<file path="src/rtl/riscv_mem_arbiter.sv">
// riscv_mem_arbiter
// Shares the single unified memory port of the riscv32i core between the
// instruction-fetch unit and the load/store unit. One transaction is in
// flight at a time; responses are routed back to the owning requester and
// a transaction that stays in ISSUE+WAIT for TIMEOUT_CYC cycles is aborted
// with a bus_err pulse.
//
// Optional feature: define RISCV_ARB_RR_EN for round-robin arbitration.
// Without it the LSU has fixed priority over fetch.
//
// state | meaning
// IDLE  | no transaction; grant the winning requester combinationally
// ISSUE | mem_req high with latched fields, waiting for mem_gnt
// WAIT  | request accepted, waiting for mem_rvalid
module riscv_mem_arbiter #(
  parameter int ADDR_W      = 32,
  parameter int DATA_W      = 32,
  parameter int TIMEOUT_CYC = 255
) (
  input  logic                clk,
  input  logic                reset,
  input  logic                if_req,
  input  logic [ADDR_W-1:0]   if_addr,
  output logic                if_gnt,
  output logic                if_rvalid,
  output logic [DATA_W-1:0]   if_rdata,
  input  logic                ls_req,
  input  logic                ls_we,
  input  logic [DATA_W/8-1:0] ls_be,
  input  logic [ADDR_W-1:0]   ls_addr,
  input  logic [DATA_W-1:0]   ls_wdata,
  output logic                ls_gnt,
  output logic                ls_rvalid,
  output logic [DATA_W-1:0]   ls_rdata,
  output logic                mem_req,
  output logic                mem_we,
  output logic [DATA_W/8-1:0] mem_be,
  output logic [ADDR_W-1:0]   mem_addr,
  output logic [DATA_W-1:0]   mem_wdata,
  input  logic                mem_gnt,
  input  logic                mem_rvalid,
  input  logic [DATA_W-1:0]   mem_rdata,
  output logic                bus_err
);

  typedef enum logic [1:0] {
    ST_IDLE  = 2'd0,
    ST_ISSUE = 2'd1,
    ST_WAIT  = 2'd2
  } state_e;

  localparam logic [15:0] TMO_LIM = 16'(TIMEOUT_CYC);

  state_e                state_q;
  logic                  owner_q;   // 1 = load/store unit, 0 = fetch
  logic [15:0]           cnt_q;
  logic                  mem_req_q;
  logic                  mem_we_q;
  logic [DATA_W/8-1:0]   mem_be_q;
  logic [ADDR_W-1:0]     mem_addr_q;
  logic [DATA_W-1:0]     mem_wdata_q;

  logic pick_ls;
  logic grant_ok;
  logic done_raw;
  logic done;
  logic tmo;

`ifdef RISCV_ARB_RR_EN
  logic rr_q;   // 1 favours the load/store unit on a tie

  assign pick_ls = ls_req && (!if_req || rr_q);
`else
  assign pick_ls = ls_req;
`endif

  // A response in ISSUE only counts when it comes with the grant.
  assign done_raw = ((state_q == ST_ISSUE) && mem_gnt && mem_rvalid) ||
                    ((state_q == ST_WAIT) && mem_rvalid);
  assign done     = done_raw && !reset;
  assign tmo      = !reset && (state_q != ST_IDLE) && (cnt_q == TMO_LIM) && !done_raw;
  assign grant_ok = !reset && (state_q == ST_IDLE) && (if_req || ls_req);

  assign mem_req   = mem_req_q;
  assign mem_we    = mem_we_q;
  assign mem_be    = mem_be_q;
  assign mem_addr  = mem_addr_q;
  assign mem_wdata = mem_wdata_q;

  // Same-cycle grants, response routing and abort signalling.
  always_comb begin
    if_gnt    = 1'b0;
    ls_gnt    = 1'b0;
    if_rvalid = 1'b0;
    ls_rvalid = 1'b0;
    if_rdata  = '0;
    ls_rdata  = '0;
    bus_err   = tmo;
    if (grant_ok) begin
      if (pick_ls) ls_gnt = 1'b1;
      else         if_gnt = 1'b1;
    end
    if (done || tmo) begin
      if (owner_q) ls_rvalid = 1'b1;
      else         if_rvalid = 1'b1;
    end
    if (done) begin
      if (owner_q) ls_rdata = mem_rdata;
      else         if_rdata = mem_rdata;
    end
  end

  // Transaction FSM with latched memory fields and timeout counter.
  always_ff @(posedge clk) begin
    if (reset) begin
      state_q     <= ST_IDLE;
      owner_q     <= 1'b0;
      cnt_q       <= '0;
      mem_req_q   <= 1'b0;
      mem_we_q    <= 1'b0;
      mem_be_q    <= '0;
      mem_addr_q  <= '0;
      mem_wdata_q <= '0;
`ifdef RISCV_ARB_RR_EN
      rr_q        <= 1'b0;
`endif
    end else begin
      case (state_q)
        ST_IDLE: begin
          if (if_req || ls_req) begin
            state_q   <= ST_ISSUE;
            mem_req_q <= 1'b1;
            cnt_q     <= '0;
            owner_q   <= pick_ls;
            if (pick_ls) begin
              mem_we_q    <= ls_we;
              mem_be_q    <= ls_be;
              mem_addr_q  <= ls_addr;
              mem_wdata_q <= ls_wdata;
            end else begin
              mem_we_q    <= 1'b0;
              mem_be_q    <= '1;
              mem_addr_q  <= if_addr;
              mem_wdata_q <= '0;
            end
`ifdef RISCV_ARB_RR_EN
            rr_q <= ~rr_q;
`endif
          end
        end
        ST_ISSUE: begin
          if (done || tmo) begin
            state_q   <= ST_IDLE;
            mem_req_q <= 1'b0;
          end else begin
            cnt_q <= cnt_q + 16'd1;
            if (mem_gnt) begin
              state_q   <= ST_WAIT;
              mem_req_q <= 1'b0;
            end
          end
        end
        ST_WAIT: begin
          if (done || tmo) begin
            state_q <= ST_IDLE;
          end else begin
            cnt_q <= cnt_q + 16'd1;
          end
        end
        default: begin
          state_q   <= ST_IDLE;
          mem_req_q <= 1'b0;
        end
      endcase
    end
  end

endmodule

</file>
<file path="config.mk">
export PLATFORM = ihp-sg13g2
export DESIGN_NAME = riscv_mem_arbiter
export DESIGN_NICKNAME = d
export VERILOG_FILES = /design/src/rtl/riscv_mem_arbiter.sv
export SDC_FILE = /design/constraint.sdc
export NUM_CORES = 1
export LEC_CHECK = 0
export ABC_AREA = 1
export BUFFER_PORTS_ARGS = -buffer_cell sg13g2_buf_4
export CAP_MARGIN = 10
export CORE_ASPECT_RATIO = 1.75
export CORE_MARGIN = 20
export CORE_UTILIZATION = 40
export CTS_BUF_LIST = sg13g2_buf_2 sg13g2_buf_4 sg13g2_buf_8
export DETAILED_ROUTE_END_ITERATION = 8
export GPL_TIMING_DRIVEN = 1
export PLACE_DENSITY_LB_ADDON = 0.1
export SLEW_MARGIN = 40
export SYNTH_ARGS = -nofsm -noshare
export SYNTH_HDL_FRONTEND = slang
export SYNTH_SLANG_ARGS = --single-unit
</file>
<file path="constraint.sdc">
create_clock -name clk -period 2.4 [get_ports clk]
set_clock_uncertainty 0.2 [all_clocks]
set_input_delay 0 -clock clk [delete_from_list [all_inputs] [get_ports clk]]
set_output_delay 0 -clock clk [all_outputs]
set_load 0.005 [all_outputs]
</file>
<file path="ihp-sg13g2_excerpts/config.mk">
# Some lines of ihp-sg13g2/config.mk
# The design's config.mk overrides what is set with ?=.
export DONT_USE_CELLS += \
sg13g2_lgcp_1 \
sg13g2_sighold \
sg13g2_slgcp_1 \
sg13g2_dfrbp_2
export CORE_MARGIN ?= 17.5
export PLACE_DENSITY ?= 0.65
export MIN_ROUTING_LAYER    ?= Metal2
export MAX_ROUTING_LAYER    ?= Metal5
</file>
<file path="ihp-sg13g2_excerpts/tech.lef">
# Some lines of ihp-sg13g2/lef/sg13g2_tech.lef
LAYER Metal2
  TYPE ROUTING ;
  DIRECTION VERTICAL ;
  PITCH 0.48 ;
  WIDTH 0.20 ;
END Metal2
LAYER Metal3
  TYPE ROUTING ;
  DIRECTION HORIZONTAL ;
  PITCH 0.42 ;
  WIDTH 0.20 ;
END Metal3
LAYER Metal4
  TYPE ROUTING ;
  DIRECTION VERTICAL ;
  PITCH 0.48 ;
  WIDTH 0.20 ;
END Metal4
LAYER Metal5
  TYPE ROUTING ;
  DIRECTION HORIZONTAL ;
  PITCH 0.42 ;
  WIDTH 0.20 ;
END Metal5
# Some lines of ihp-sg13g2/lef/sg13g2_stdcell.lef
SITE CoreSite
  CLASS CORE ;
  SIZE 0.48 BY 3.78 ;
END CoreSite
</file>
<file path="ihp-sg13g2_excerpts/setRC.tcl">
# Some lines of ihp-sg13g2/setRC.tcl
# kohm/um and pF/um, for estimates until the routed wires are extracted.
set_layer_rc -layer Metal2 -resistance 2.53519E-03 -capacitance 1.69121E-04
set_layer_rc -layer Metal3 -resistance 1.54329E-03 -capacitance 1.82832E-04
set_layer_rc -layer Metal4 -resistance 6.31424E-04 -capacitance 1.66454E-04
set_layer_rc -layer Metal5 -resistance 6.84051E-04 -capacitance 8.57431E-05
set_wire_rc -signal -resistance 2.07259E-03 -capacitance 1.73072E-04
set_wire_rc -clock -resistance 2.48603E-03 -capacitance 1.44812E-04
</file>
<file path="ihp-sg13g2_excerpts/cells.lib">
/* Parts of the Liberty data used for synthesis and timing (excerpt, values as in the source). It
   holds, for a selection of cell families, the type with the most total area after synthesis of the
   first run. Some cells of the worst setup path after layout of the first run are included. Some of
   that path's arcs have their delay table, in full. Further tables are examples, with their first
   few index points only. Other cells, attributes and tables are omitted. */
/* ihp-sg13g2/lib/sg13g2_stdcell_typ_1p20V_25C.lib */
library (sg13g2_stdcell_typ_1p20V_25C) {
  delay_model : table_lookup;
  capacitive_load_unit (1,pf);
  leakage_power_unit : "1pW";
  time_unit : "1ns";
  voltage_unit : "1V";
  nom_temperature : 25;
  nom_voltage : 1.2;
  operating_conditions (sg13g2_stdcell_typ_1p20V_25C) {
    process : 1;
    temperature : 25;
    voltage : 1.2;
  }
  power_lut_template (POWER_7x7ds1) {
    variable_1 : input_transition_time;
    variable_2 : total_output_net_capacitance;
  }
  lu_table_template (TIMING_DELAY_7x7ds1) {
    variable_1 : input_net_transition;
    variable_2 : total_output_net_capacitance;
  }
  power_lut_template (passive_POWER_7x1ds1) {
    variable_1 : input_transition_time;
  }
  cell (sg13g2_buf_1) {
    area : 7.2576;
    pin (X) {
      direction : "output";
      function : "A";
      timing () {
        related_pin : "A";
        timing_sense : positive_unate;
        timing_type : combinational;
        cell_fall (TIMING_DELAY_7x7ds1) {
          index_1 ("0.0186, 0.0966, 0.174, 0.3294, 0.6408, 1.263, 2.5074");
          index_2 ("0.001, 0.0234, 0.039, 0.0648, 0.108, 0.18, 0.3");
          values ( \
            "0.0526983, 0.107891, 0.142774, 0.200168, 0.296146, 0.455843, 0.722237", \
            "0.0854813, 0.142136, 0.177085, 0.234525, 0.330515, 0.491617, 0.756459", \
            "0.105421, 0.163464, 0.198522, 0.256115, 0.352066, 0.511884, 0.778005", \
            "0.132725, 0.194589, 0.229552, 0.287209, 0.383192, 0.54323, 0.809102", \
            "0.16867, 0.237272, 0.27227, 0.32979, 0.425438, 0.585066, 0.851331", \
            "0.212305, 0.292907, 0.329177, 0.387075, 0.482603, 0.641712, 0.908017", \
            "0.262584, 0.362418, 0.402889, 0.463657, 0.559591, 0.719389, 0.985341" \
          );
        }
      }
    }
    pin (A) {
      direction : "input";
      capacitance : 0.00226339;
    }
  }
  cell (sg13g2_dfrbpq_1) {
    area : 48.9888;
    cell_leakage_power : 510.516;
    pin (Q) {
      direction : "output";
      function : "IQ";
    }
    pin (CLK) {
      direction : "input";
      capacitance : 0.00276968;
      internal_power () {
        rise_power (passive_POWER_7x1ds1) {
          index_1 ("0.0186, 0.0966");
          values ( \
            "0.0110468, 0.0106605" \
          );
        }
      }
    }
    pin (D) {
      direction : "input";
      capacitance : 0.00141962;
    }
    pin (RESET_B) {
      direction : "input";
      capacitance : 0.00508666;
    }
    ff (IQ,IQN) {
      clear : "RESET_B'";
      clocked_on : "CLK";
      next_state : "D";
    }
  }
  cell (sg13g2_inv_1) {
    area : 5.4432;
    cell_leakage_power : 63.0032;
    pin (Y) {
      direction : "output";
      function : "!(A)";
      timing () {
        related_pin : "A";
        timing_sense : negative_unate;
        timing_type : combinational;
        cell_fall (TIMING_DELAY_7x7ds1) {
          index_1 ("0.0186, 0.0966, 0.174, 0.3294, 0.6408, 1.263, 2.5074");
          index_2 ("0.001, 0.0234, 0.039, 0.0648, 0.108, 0.18, 0.3");
          values ( \
            "0.0198838, 0.0721482, 0.106608, 0.163526, 0.258838, 0.417664, 0.68239", \
            "0.0396842, 0.11785, 0.155482, 0.21366, 0.309006, 0.467732, 0.732414", \
            "0.0504068, 0.151895, 0.196172, 0.259858, 0.357974, 0.517016, 0.781368", \
            "0.0639681, 0.20284, 0.259958, 0.33725, 0.447722, 0.613551, 0.87889", \
            "0.0825663, 0.278092, 0.355484, 0.457674, 0.59548, 0.788178, 1.07181", \
            "0.10692, 0.382434, 0.493138, 0.633677, 0.820791, 1.06594, 1.40599", \
            "0.138582, 0.518518, 0.678865, 0.883179, 1.1421, 1.4823, 1.92415" \
          );
        }
      }
    }
    pin (A) {
      direction : "input";
      capacitance : 0.00286745;
    }
  }
  cell (sg13g2_nand2_1) {
    area : 7.2576;
    pin (Y) {
      direction : "output";
      function : "!(A*B)";
      timing () {
        related_pin : "B";
        timing_sense : negative_unate;
        timing_type : combinational;
        cell_fall (TIMING_DELAY_7x7ds1) {
          index_1 ("0.0186, 0.0966, 0.174, 0.3294, 0.6408, 1.263, 2.5074");
          index_2 ("0.001, 0.0234, 0.039, 0.0648, 0.108, 0.18, 0.3");
          values ( \
            "0.0350609, 0.128175, 0.191859, 0.297118, 0.473446, 0.766725, 1.25585", \
            "0.0596944, 0.16506, 0.229528, 0.335047, 0.5114, 0.805367, 1.2942", \
            "0.0739712, 0.196359, 0.264002, 0.370969, 0.547623, 0.84148, 1.33094", \
            "0.0923331, 0.247586, 0.323694, 0.43819, 0.618674, 0.913244, 1.40263", \
            "0.116725, 0.327295, 0.421046, 0.55329, 0.750662, 1.05624, 1.54838", \
            "0.151386, 0.445147, 0.56843, 0.735453, 0.970356, 1.31214, 1.83084", \
            "0.202186, 0.606791, 0.781096, 1.00635, 1.30755, 1.72415, 2.31785" \
          );
        }
      }
    }
    pin (A) {
      direction : "input";
      capacitance : 0.00288593;
    }
    pin (B) {
      direction : "input";
      capacitance : 0.00297812;
    }
  }
  cell (sg13g2_nor3_1) {
    area : 9.072;
    cell_leakage_power : 95.0841;
    pin (Y) {
      direction : "output";
      function : "!(A+B+C)";
      internal_power () {
        related_pin : "C";
        rise_power (POWER_7x7ds1) {
          index_1 ("0.0186, 0.0966, 0.174");
          index_2 ("0.001, 0.0234, 0.039");
          values ( \
            "0.00333837, 0.00370559, 0.00369836", \
            "0.00318666, 0.00346449, 0.00348144", \
            "0.00331901, 0.00340182, 0.00341942" \
          );
        }
      }
    }
    pin (A) {
      direction : "input";
      capacitance : 0.00301098;
    }
    pin (B) {
      direction : "input";
      capacitance : 0.00302226;
    }
    pin (C) {
      direction : "input";
      capacitance : 0.00289876;
    }
  }
  cell (sg13g2_o21ai_1) {
    area : 9.072;
    cell_leakage_power : 126.64;
    pin (Y) {
      direction : "output";
      function : "!((A1+A2)*B1)";
    }
    pin (A1) {
      direction : "input";
      capacitance : 0.00337155;
    }
    pin (A2) {
      direction : "input";
      capacitance : 0.0033406;
    }
    pin (B1) {
      direction : "input";
      capacitance : 0.00320963;
    }
  }
}
</file>
The excerpt's cells in the synthesized netlist of the first run
- instances and area (library cell ; number ; area (µm²)):
    dfrbpq_1 ; 89 ; 4360.0
    nor3_1 ; 85 ; 771.1
    o21ai_1 ; 68 ; 616.9
    inv_1 ; 89 ; 484.4
    nand2_1 ; 55 ; 399.2
    buf_1 ; 37 ; 268.5
    other types (16) ; 164 ; 1476.8
    all cells ; 587 ; 8377.0

Worst setup path after layout of the first run, arc by arc
With extracted wires. A load is pins plus wire; the timer also models wire resistance, so a delay can differ from the table's value at that load.
- path kind: register to output
- clock arrival at the launching flip-flop: 0.2267 ns
- arc by arc (library cell ; arc ; edge in and out ; input wire delay (ns) ; input slew (ns) ; load (pF) ; arc delay (ns)):
    dfrbpq_1 ; CLK->Q ; rise->rise ; 0.0000 ; 0.0316 ; 0.0250 ; 0.2322
    xor2_1 ; A->X ; rise->rise ; 0.0002 ; 0.1072 ; 0.0091 ; 0.1603
    nand2_1 ; B->Y ; rise->fall ; 0.0001 ; 0.1039 ; 0.0086 ; 0.0974
    nor2_1 ; B->Y ; fall->rise ; 0.0000 ; 0.0666 ; 0.0127 ; 0.1225
    inv_1 ; A->Y ; rise->fall ; 0.0001 ; 0.1240 ; 0.0268 ; 0.1385
    buf_1 ; A->X ; fall->fall ; 0.0002 ; 0.1034 ; 0.0340 ; 0.1670
    buf_1 ; A->X ; fall->fall ; 0.0010 ; 0.1110 ; 0.0305 ; 0.1616
    buf_1 ; A->X ; fall->fall ; 0.0006 ; 0.1006 ; 0.0320 ; 0.1623
    buf_1 ; A->X ; fall->fall ; 0.0003 ; 0.1049 ; 0.0299 ; 0.1587
    nor3_1 ; C->Y ; fall->rise ; 0.0002 ; 0.0986 ; 0.0081 ; 0.1452
    buf_4 ; A->X ; rise->rise ; 0.0001 ; 0.1424 ; 0.0094 ; 0.1370
- data arrival time: 1.9124 ns
- required time: 2.2000 ns
- slack: 0.2876 ns

==> results of run 1 <==
==> cell usage in the layout, fill, tap and decap left out <==
| cell | n |
|---|---|
| sg13g2_a21oi_1 | 40 |
| sg13g2_a22oi_1 | 2 |
| sg13g2_and3_1 | 1 |
| sg13g2_buf_1 | 55 |
| sg13g2_buf_2 | 1 |
| sg13g2_buf_4 | 277 |
| sg13g2_buf_8 | 17 |
| sg13g2_dfrbpq_1 | 89 |
| sg13g2_dlygate4sd3_1 | 110 |
| sg13g2_inv_1 | 96 |
| sg13g2_inv_2 | 2 |
| sg13g2_nand2_1 | 55 |
| sg13g2_nand2_2 | 3 |
| sg13g2_nand2b_1 | 2 |
| sg13g2_nand3_1 | 36 |
| sg13g2_nor2_1 | 31 |
| sg13g2_nor2_2 | 2 |
| sg13g2_nor2b_1 | 35 |
| sg13g2_nor2b_2 | 3 |
| sg13g2_nor3_1 | 85 |
| sg13g2_nor4_1 | 1 |
| sg13g2_o21ai_1 | 68 |
| sg13g2_tiehi | 89 |
| sg13g2_xor2_1 | 2 |
==> what timing repair did <==
item                                   4_1_cts  5_1_grt
hold buffers                               110        0
endpoints found under the hold margin       75        0
setup endpoints to repair                    0        0
==> final cells by class <==
class,instances,area [um^2]
multi-input cells,366,3204
fillers,859,4808
flip-flops and latches,89,4360
inverters,91,499.0
tie cells,89,645.9
clock inverters,7,38.10
clock buffers,17,401.0
repair buffers,443,6225
==> metrics by stage <==
step | instance area (um^2) | instances | power (W) | setup slack [ps]
2_1_floorplan | 9016 | 675 | 0.002364 | 898.4
3_3_place_gp | 13140 | 968 | 0.002686 | 705.2
3_5_place_dp | 13140 | 968 | 0.002699 | 585.2
4_1_cts | 15370 | 1102 | 0.003738 | 320.2
5_1_grt | 15370 | 1102 | 0.003872 | 120.6
6_report | 15370 | 1102 | 0.003741 | 287.6
==> flip-flops by register name, summed over array words and instances (netlist names) <==
| register | flops |
|---|---|
| mem_addr | 32 |
| mem_req | 1 |
| mem_be | 4 |
| state_q | 2 |
| cnt_q | 16 |
| mem_we | 1 |
| owner_q | 1 |
| mem_wdata | 32 |
==> worst paths after layout <==
path,start,end,slack [ps],depth (start not counted)
setup / recovery,state_q[1],if_rdata[10],290,10
setup reg to reg,state_q[0],mem_wdata[15],570,11
hold / removal,mem_rdata[4],if_rdata[4],10,4
hold reg to reg,mem_addr[31],mem_addr[31],90,2
==> metal layers <==
metal   track usage [%]  routed length (um)
Metal3            16.31               12500
Metal4           0.1426                 909
Metal5                0                   0
Metal2            30.52               15760
==> power by group through the flow <==
stage	Clock, W	Sequential (W)	Combinational (W)
2_1_floorplan	0	0.00217	0.000191
3_3_place_gp	0	0.00218	0.000505
3_5_place_dp	0	0.00218	0.000515
4_1_cts	0.000924	0.00217	0.000648
5_1_grt	0.000986	0.00217	0.000715
6_report	0.000911	0.00217	0.000664
==> kinds of logic after synthesis <==
logic type	after synthesis	share of synthesized area [%]
flops	89	52.05
buf+inv	131	9.617
simple gates	254	25.95
other cells	1	0.08664
compound gates	110	11.96
xor+xnor	2	0.3465
==> worst max-delay path, stage by stage (launching register included) <==
cell and delay (ps):
sg13g2_dfrbpq_1 230, sg13g2_xor2_1 160, sg13g2_nand2_1 100, sg13g2_nor2_1 120, sg13g2_inv_1 140, sg13g2_buf_1 170, sg13g2_buf_1 160, sg13g2_buf_1 160
sg13g2_buf_1 160, sg13g2_nor3_1 150, sg13g2_buf_4 140
==> flow_summary.html, run 1 <==
<table>
<tr><th>Metric</th><th>Value</th></tr>
<tr><th colspan="2">Route</th></tr>
<tr><td>Via count</td><td>between 5k and 6k</td></tr>
<tr><td>Post-route antenna net violation count</td><td>0</td></tr>
<tr><td>WL/cell</td><td>26.47 um</td></tr>
<tr><td>Routed wire length</td><td>29170 um</td></tr>
<tr><td>Residual DRC count</td><td>0</td></tr>
<tr><td>Initial detailed-routing violation count</td><td>between 300 and 400</td></tr>
<tr><td>Number of detailed-route iterations in the first pass</td><td>5</td></tr>
<tr><td>Vias per inst</td><td>5.078</td></tr>
<tr><th colspan="2">Status</th></tr>
<tr><td>Violations in the final reports</td><td>fanout limit</td></tr>
<tr><td>Result of the run</td><td>finished, violations left</td></tr>
<tr><th colspan="2">Floorplanning</th></tr>
<tr><td>Die X</td><td>roughly 150 um</td></tr>
<tr><td>Initial cell density of the core</td><td>about 42%</td></tr>
<tr><td>Num ports</td><td>around 280</td></tr>
<tr><td>Die area</td><td>between 0.03 and 0.04 mm^2</td></tr>
<tr><td>Die Y</td><td>between 200 and 250 um</td></tr>
<tr><td>Tap cells</td><td>0</td></tr>
<tr><td>Area inside the core boundary</td><td>slightly above 0.02 mm^2</td></tr>
<tr><td>Row count</td><td>49</td></tr>
<tr><th colspan="2">Layout</th></tr>
<tr><td>Final Net Count</td><td>1236</td></tr>
<tr><td>Antenna diode instance count</td><td>0</td></tr>
<tr><td>Utilization of the core after routing</td><td>between 70% and 80%</td></tr>
<tr><td>Layout cell share with drive strength beyond 1</td><td>27.68%</td></tr>
<tr><td>Synth-to-Final Area Change</td><td>83.52%</td></tr>
<tr><th colspan="2">Setup path</th></tr>
<tr><td>Worst Setup Start Kind</td><td>register</td></tr>
<tr><td>Data arrival time of the critical path</td><td>around 1900 ps</td></tr>
<tr><td>Crit Path Max Fanout</td><td>8</td></tr>
<tr><td>Critical path start-end classification</td><td>register to output port</td></tr>
<tr><td>Element type at the critical path end</td><td>output port</td></tr>
<tr><td>CP Data Required Time</td><td>between 2000 and 2500 ps</td></tr>
<tr><th colspan="2">Run</th></tr>
<tr><td>Number of maximum-capacitance constraint violations</td><td>0</td></tr>
<tr><th colspan="2">Logic synthesis</th></tr>
<tr><td>Gate count after technology mapping</td><td>between 500 and 600</td></tr>
<tr><td>Proportion of synthesized chip area in sequential cells</td><td>52.05%</td></tr>
<tr><td>Most frequent cells after synthesis</td><td>sg13g2_dfrbpq_1, sg13g2_inv_1, sg13g2_nor3_1</td></tr>
<tr><td>Synth warn</td><td>1</td></tr>
<tr><td>Synth area leaders</td><td>sg13g2_dfrbpq_1, sg13g2_nor3_1, sg13g2_o21ai_1, sg13g2_inv_1, sg13g2_nand2_1</td></tr>
<tr><td>Largest area contributor in the synthesized netlist</td><td>sg13g2_dfrbpq_1</td></tr>
<tr><td>Per-instance average area after synthesis</td><td>around 14 um^2</td></tr>
<tr><td>Count of state elements after synthesis</td><td>~90</td></tr>
<tr><td>Share of the synthesized area in the top cell type</td><td>52.05%</td></tr>
<tr><td>Synthesized area</td><td>roughly 0.0084 mm^2</td></tr>
<tr><td>Most common flop cell mapped by yosys</td><td>sg13g2_dfrbpq_1</td></tr>
<tr><td>Distinct cell type count of the synthesized netlist</td><td>22</td></tr>
<tr><th colspan="2">Pwr</th></tr>
<tr><td>Net switching power</td><td>0.0006992 W</td></tr>
<tr><td>Worst supply voltage drop on vdd</td><td>between 3 and 4 mV</td></tr>
<tr><td>Switching share of power</td><td>about a fifth</td></tr>
<tr><td>Pwr dens</td><td>roughly 240 mW/mm^2</td></tr>
<tr><td>Comb power frac</td><td>~18%</td></tr>
<tr><td>Total leakage power</td><td>between 400 and 500 nW</td></tr>
<tr><td>Portion of total power attributed to the clock network</td><td>between 20% and 30%</td></tr>
<tr><td>Internal Power</td><td>slightly above 0.003 W</td></tr>
<tr><td>Part of the total power dissipated in sequential elements</td><td>a little under 60%</td></tr>
<tr><th colspan="2">CTS</th></tr>
<tr><td>Clock tree from TritonCTS</td><td>built</td></tr>
<tr><td>Post-CTS Setup Repair Bufs</td><td>0</td></tr>
<tr><td>CTS Root Cell</td><td>sg13g2_buf_8</td></tr>
<tr><td>Number of H-tree branching levels</td><td>4</td></tr>
<tr><td># clock sinks</td><td>89</td></tr>
<tr><td>Maximum clock path buffer count</td><td>2</td></tr>
<tr><td>Resized cells post-CTS</td><td>0</td></tr>
<tr><td>Inserted Clock Buffers</td><td>17</td></tr>
<tr><td>Clock-pin transition on the worst setup and hold timing paths</td><td>30 ps</td></tr>
<tr><td>Clock latency of the later-clocked register in the worst-skew pair</td><td>roughly 230 ps</td></tr>
<tr><th colspan="2">Timing</th></tr>
<tr><td>Worst slew margin</td><td>about 90%</td></tr>
<tr><td>FMAX</td><td>0.4734 GHz</td></tr>
<tr><td>RSZ-0062 raised after global routing</td><td>no</td></tr>
<tr><td>Count of final hold-check violations</td><td>0</td></tr>
<tr><td>Final setup vio count</td><td>0</td></tr>
<tr><td>Shortest clock period the worst path allows after layout</td><td>2112 ps</td></tr>
<tr><td>Final worst hold slack</td><td>roughly 11 ps</td></tr>
<tr><td>Worst-margin pin slew</td><td>306.5 ps</td></tr>
<tr><td>Total negative setup slack</td><td>0 ps</td></tr>
<tr><td>Portion of the clock cycle consumed by the worst path in the final layout</td><td>88.02%</td></tr>
<tr><td>Number of max-fanout violations in the final report</td><td>1</td></tr>
<tr><td>Total count of max-transition violations in the final report</td><td>0</td></tr>
<tr><th colspan="2">GRT</th></tr>
<tr><td>Initial antenna violation count</td><td>0</td></tr>
<tr><td>Total Routing Usage GR</td><td>11.39%</td></tr>
<tr><td>Largest net degree at the start of global routing</td><td>17</td></tr>
<tr><td>Number of global-route vias before repair</td><td>between 5k and 6k</td></tr>
<tr><td>Grt total ovfl</td><td>0</td></tr>
<tr><td>Global-route wire length before repair</td><td>approximately 43000 um</td></tr>
<tr><th colspan="2">Place</th></tr>
<tr><td>Global placement routability congestion</td><td>~0.60</td></tr>
<tr><td>Count of buffers from port buffering</td><td>roughly 280</td></tr>
<tr><td>Post-DP HPWL</td><td>22590 um</td></tr>
<tr><th colspan="2">Hold path</th></tr>
<tr><td>Min-Delay Path Class</td><td>input port to output port</td></tr>
</table>
(Power assumes the default switching activity.)
==> inputs of run 2 (changes only) <==
==> constraint.sdc (replaced) <==
create_clock -name clk -period 2.5 [get_ports clk]
set_clock_uncertainty 0.2 [all_clocks]
set_input_delay 0 -clock clk [delete_from_list [all_inputs] [get_ports clk]]
set_output_delay 0 -clock clk [all_outputs]
set_load 0.005 [all_outputs]
==> flow_summary.html, run 2 (synthesis results as in run 1) <==
<table>
<tr><th>Metric</th><th>Value</th></tr>
<tr><th colspan="2">Route</th></tr>
<tr><td>Routed wire length</td><td>29240 um</td></tr>
<tr><td>Via count</td><td>around 5.7k</td></tr>
<tr><td>Residual DRC count</td><td>0</td></tr>
<tr><td>Wire length on Metal4</td><td>roughly 1500 um</td></tr>
<tr><td>Metal2 layer wirelength in the final routing</td><td>around 15000 um</td></tr>
<tr><td>DR WL Metal3</td><td>about 13000 um</td></tr>
<tr><td>WL/cell</td><td>26.58 um</td></tr>
<tr><td>Initial detailed-routing violation count</td><td>309</td></tr>
<tr><td>Post-route antenna net violation count</td><td>0</td></tr>
<tr><td>Number of detailed-route iterations in the first pass</td><td>5</td></tr>
<tr><td>Vias per inst</td><td>between 5 and 6</td></tr>
<tr><th colspan="2">Floorplanning</th></tr>
<tr><td>Tap cells</td><td>0</td></tr>
<tr><td>Die X</td><td>149.4 um</td></tr>
<tr><td>Area inside the core boundary</td><td>around 0.020 mm^2</td></tr>
<tr><td>Row count</td><td>slightly below 50</td></tr>
<tr><td>Initial cell density of the core</td><td>a little over 40%</td></tr>
<tr><td>Num ports</td><td>between 200 and 300</td></tr>
<tr><td>Die Y</td><td>around 230 um</td></tr>
<tr><td>Die area</td><td>between 0.03 and 0.04 mm^2</td></tr>
<tr><th colspan="2">CTS</th></tr>
<tr><td>Clock latency of the later-clocked register in the worst-skew pair</td><td>between 200 and 250 ps</td></tr>
<tr><td>Clock tree from TritonCTS</td><td>built</td></tr>
<tr><td>Maximum clock path buffer count</td><td>2</td></tr>
<tr><td>Hold-fix buffers, CTS</td><td>110</td></tr>
<tr><td>Inserted Clock Buffers</td><td>17</td></tr>
<tr><td>CTS Root Cell</td><td>sg13g2_buf_8</td></tr>
<tr><td>Resized cells post-CTS</td><td>0</td></tr>
<tr><td>Post-CTS Setup Repair Bufs</td><td>0</td></tr>
<tr><td># clock sinks</td><td>~90</td></tr>
<tr><td>Number of H-tree branching levels</td><td>4</td></tr>
<tr><td>Clock-pin transition on the worst setup and hold timing paths</td><td>about 30 ps</td></tr>
<tr><th colspan="2">Layout</th></tr>
<tr><td>Layout fillers</td><td>around 840</td></tr>
<tr><td>Antenna diode instance count</td><td>0</td></tr>
<tr><td>Most frequent standard cell in the layout excluding fill and tap cells</td><td>sg13g2_buf_4</td></tr>
<tr><td>Final Net Count</td><td>between 1k and 1.5k</td></tr>
<tr><td>Layout cell share with drive strength beyond 1</td><td>about 28%</td></tr>
<tr><td>Synth-to-Final Area Change</td><td>83.32%</td></tr>
<tr><td>Most frequent cells in the layout</td><td>sg13g2_buf_4, sg13g2_dlygate4sd3_1, sg13g2_inv_1, sg13g2_dfrbpq_1, sg13g2_tiehi</td></tr>
<tr><th colspan="2">Setup path</th></tr>
<tr><td>Worst-case register-to-register setup slack</td><td>just over 600 ps</td></tr>
<tr><td>Critical path start-end classification</td><td>register to output port</td></tr>
<tr><td>Critical R2R Launch</td><td>state_q[0]</td></tr>
<tr><td>Element type at the critical path end</td><td>output port</td></tr>
<tr><td>CP Data Required Time</td><td>approximately 2300 ps</td></tr>
<tr><td>Data arrival time of the critical path</td><td>1790 ps</td></tr>
<tr><td>Reg2reg end</td><td>mem_wdata[22]</td></tr>
<tr><td>Cell-by-cell listing of the critical path</td><td>xor2_1, nand2_1, nor2_1, inv_1, buf_1, buf_1, buf_1, buf_1, nor3_1, buf_4</td></tr>
<tr><td>Worst Setup Start Kind</td><td>register</td></tr>
<tr><td>Number of buffer and inverter instances along the worst setup path</td><td>6</td></tr>
<tr><td>CP max stage cell</td><td>sg13g2_dfrbpq_1</td></tr>
<tr><td>Number of cells on the worst reg-to-reg path</td><td>10</td></tr>
<tr><td>Peak per-stage delay on the critical path</td><td>around 240 ps</td></tr>
<tr><td>Number of gates on the worst path with buffers counted</td><td>10</td></tr>
<tr><td>Most frequent cell on the critical path</td><td>sg13g2_buf_1</td></tr>
<tr><td>Cell class contributing the biggest share of worst-path delay</td><td>buffers and inverters</td></tr>
<tr><td>Crit Path Max Fanout</td><td>8</td></tr>
<tr><th colspan="2">Timing</th></tr>
<tr><td>Count of final hold-check violations</td><td>0</td></tr>
<tr><td>Total count of max-transition violations in the final report</td><td>0</td></tr>
<tr><td>Portion of the clock cycle consumed by the worst path in the final layout</td><td>around 80%</td></tr>
<tr><td>Number of max-fanout violations in the final report</td><td>1</td></tr>
<tr><td>FMAX</td><td>approximately 0.50 GHz</td></tr>
<tr><td>Worst-margin pin slew</td><td>roughly 340 ps</td></tr>
<tr><td>Worst slew margin</td><td>86.48%</td></tr>
<tr><td>Total negative setup slack</td><td>0 ps</td></tr>
<tr><td>Worst Setup Slack, final</td><td>508.6 ps</td></tr>
<tr><td>Shortest clock period the worst path allows after layout</td><td>approximately 2000 ps</td></tr>
<tr><td>RSZ-0062 raised after global routing</td><td>no</td></tr>
<tr><td>Final setup vio count</td><td>0</td></tr>
<tr><th colspan="2">GRT</th></tr>
<tr><td>Largest net degree at the start of global routing</td><td>17</td></tr>
<tr><td>Grt total ovfl</td><td>0</td></tr>
<tr><td>Total Routing Usage GR</td><td>11.29%</td></tr>
<tr><td>Number of global-route vias before repair</td><td>~5.7k</td></tr>
<tr><td>Global-route wire length before repair</td><td>between 40000 and 50000 um</td></tr>
<tr><td>Initial antenna violation count</td><td>0</td></tr>
<tr><th colspan="2">Hold path</th></tr>
<tr><td>Worst Hold End</td><td>ls_rdata[2]</td></tr>
<tr><td>Min-Delay Path Class</td><td>input port to output port</td></tr>
<tr><td>Number of cells traversed by the worst hold path</td><td>4</td></tr>
<tr><td>Origin of the worst min-delay path</td><td>mem_rdata[2]</td></tr>
<tr><th colspan="2">Place</th></tr>
<tr><td>Count of buffers from port buffering</td><td>roughly 280</td></tr>
<tr><td>Post-place setup slack</td><td>roughly 620 ps</td></tr>
<tr><td>Post-DP HPWL</td><td>22500 um</td></tr>
<tr><td>Global placement routability congestion</td><td>approximately 0.63</td></tr>
<tr><th colspan="2">Run</th></tr>
<tr><td>Number of maximum-capacitance constraint violations</td><td>0</td></tr>
<tr><th colspan="2">Status</th></tr>
<tr><td>Result of the run</td><td>finished, violations left</td></tr>
<tr><td>Violations in the final reports</td><td>fanout limit</td></tr>
<tr><th colspan="2">Pwr</th></tr>
<tr><td>Pwr dens</td><td>232.9 mW/mm^2</td></tr>
<tr><td>Worst supply voltage drop on vdd</td><td>3.781 mV</td></tr>
<tr><td>Total leakage power</td><td>roughly 460 nW</td></tr>
</table>
[run 2: cell types whose count changed in the layout (fill, tap and decap cells not counted), sizes merged]
cell and delta:
buf -2
[run 2: stage by stage]
stage,total power (W),hold WS (ps),utilization [%],area [um^2],std cells
final,0.003577,10.34,76.09,15360,1100
after CTS,0.003576,10.48,76.09,15360,1100
after detailed placement,0.002589,-35.47,65.02,13120,966
after global routing,0.003696,23.08,76.09,15360,1100
after global placement,0.002577,-36.58,65.02,13120,966
after floorplan,0.002269,-130.5,-,9016,675
[run 2: worst max-delay path by stage]
stage	startpoint	endpoint	slack (ps)
2_1_floorplan	cnt_q[0]	cnt_q[15]	1000
3_3_place_gp	state_q[0]	mem_wdata[9]	760
3_5_place_dp	state_q[0]	mem_wdata[18]	620
4_1_cts	state_q[1]	if_rdata[15]	530
5_1_grt	state_q[1]	if_rdata[15]	310
6_report	state_q[1]	if_rdata[15]	510
[run 2: worst register-to-register path: cells and delay by family (launching register included)]
kind	cells	stage delay, ps
AOI/OAI and AO/OA	1	130
and+or+nand+nor	4	640
DFF	1	200
buffers and inverters	5	580
[run 2: final cells by class]
type / instances / area, um^2 / share of cell area (%)
clock inverter: 7 / 38.10 / 0.2481
timing repair buffer: 441 / 6209 / 40.43
multi-input combinational: 366 / 3204 / 20.86
tie: 89 / 645.9 / 4.206
clock buffer: 17 / 401.0 / 2.611
inverter: 91 / 499.0 / 3.249
sequential: 89 / 4360 / 28.39
[run 2: per-layer routing]
layer   up-vias  GRT usage (%)  share of wire [%]
Metal1     2904              -                  -
Metal2     2540          28.93                 51
Metal3      213          16.73                 44
Metal5        -              0                  0
Metal4        0         0.7647                5.0
[run 2: where the power goes]
group,switching [W],internal (W)
Clock,0.000357,0.000503
Combinational,0.000262,0.000374
Sequential,0.0000388,0.00204
Total,0.000658,0.00292
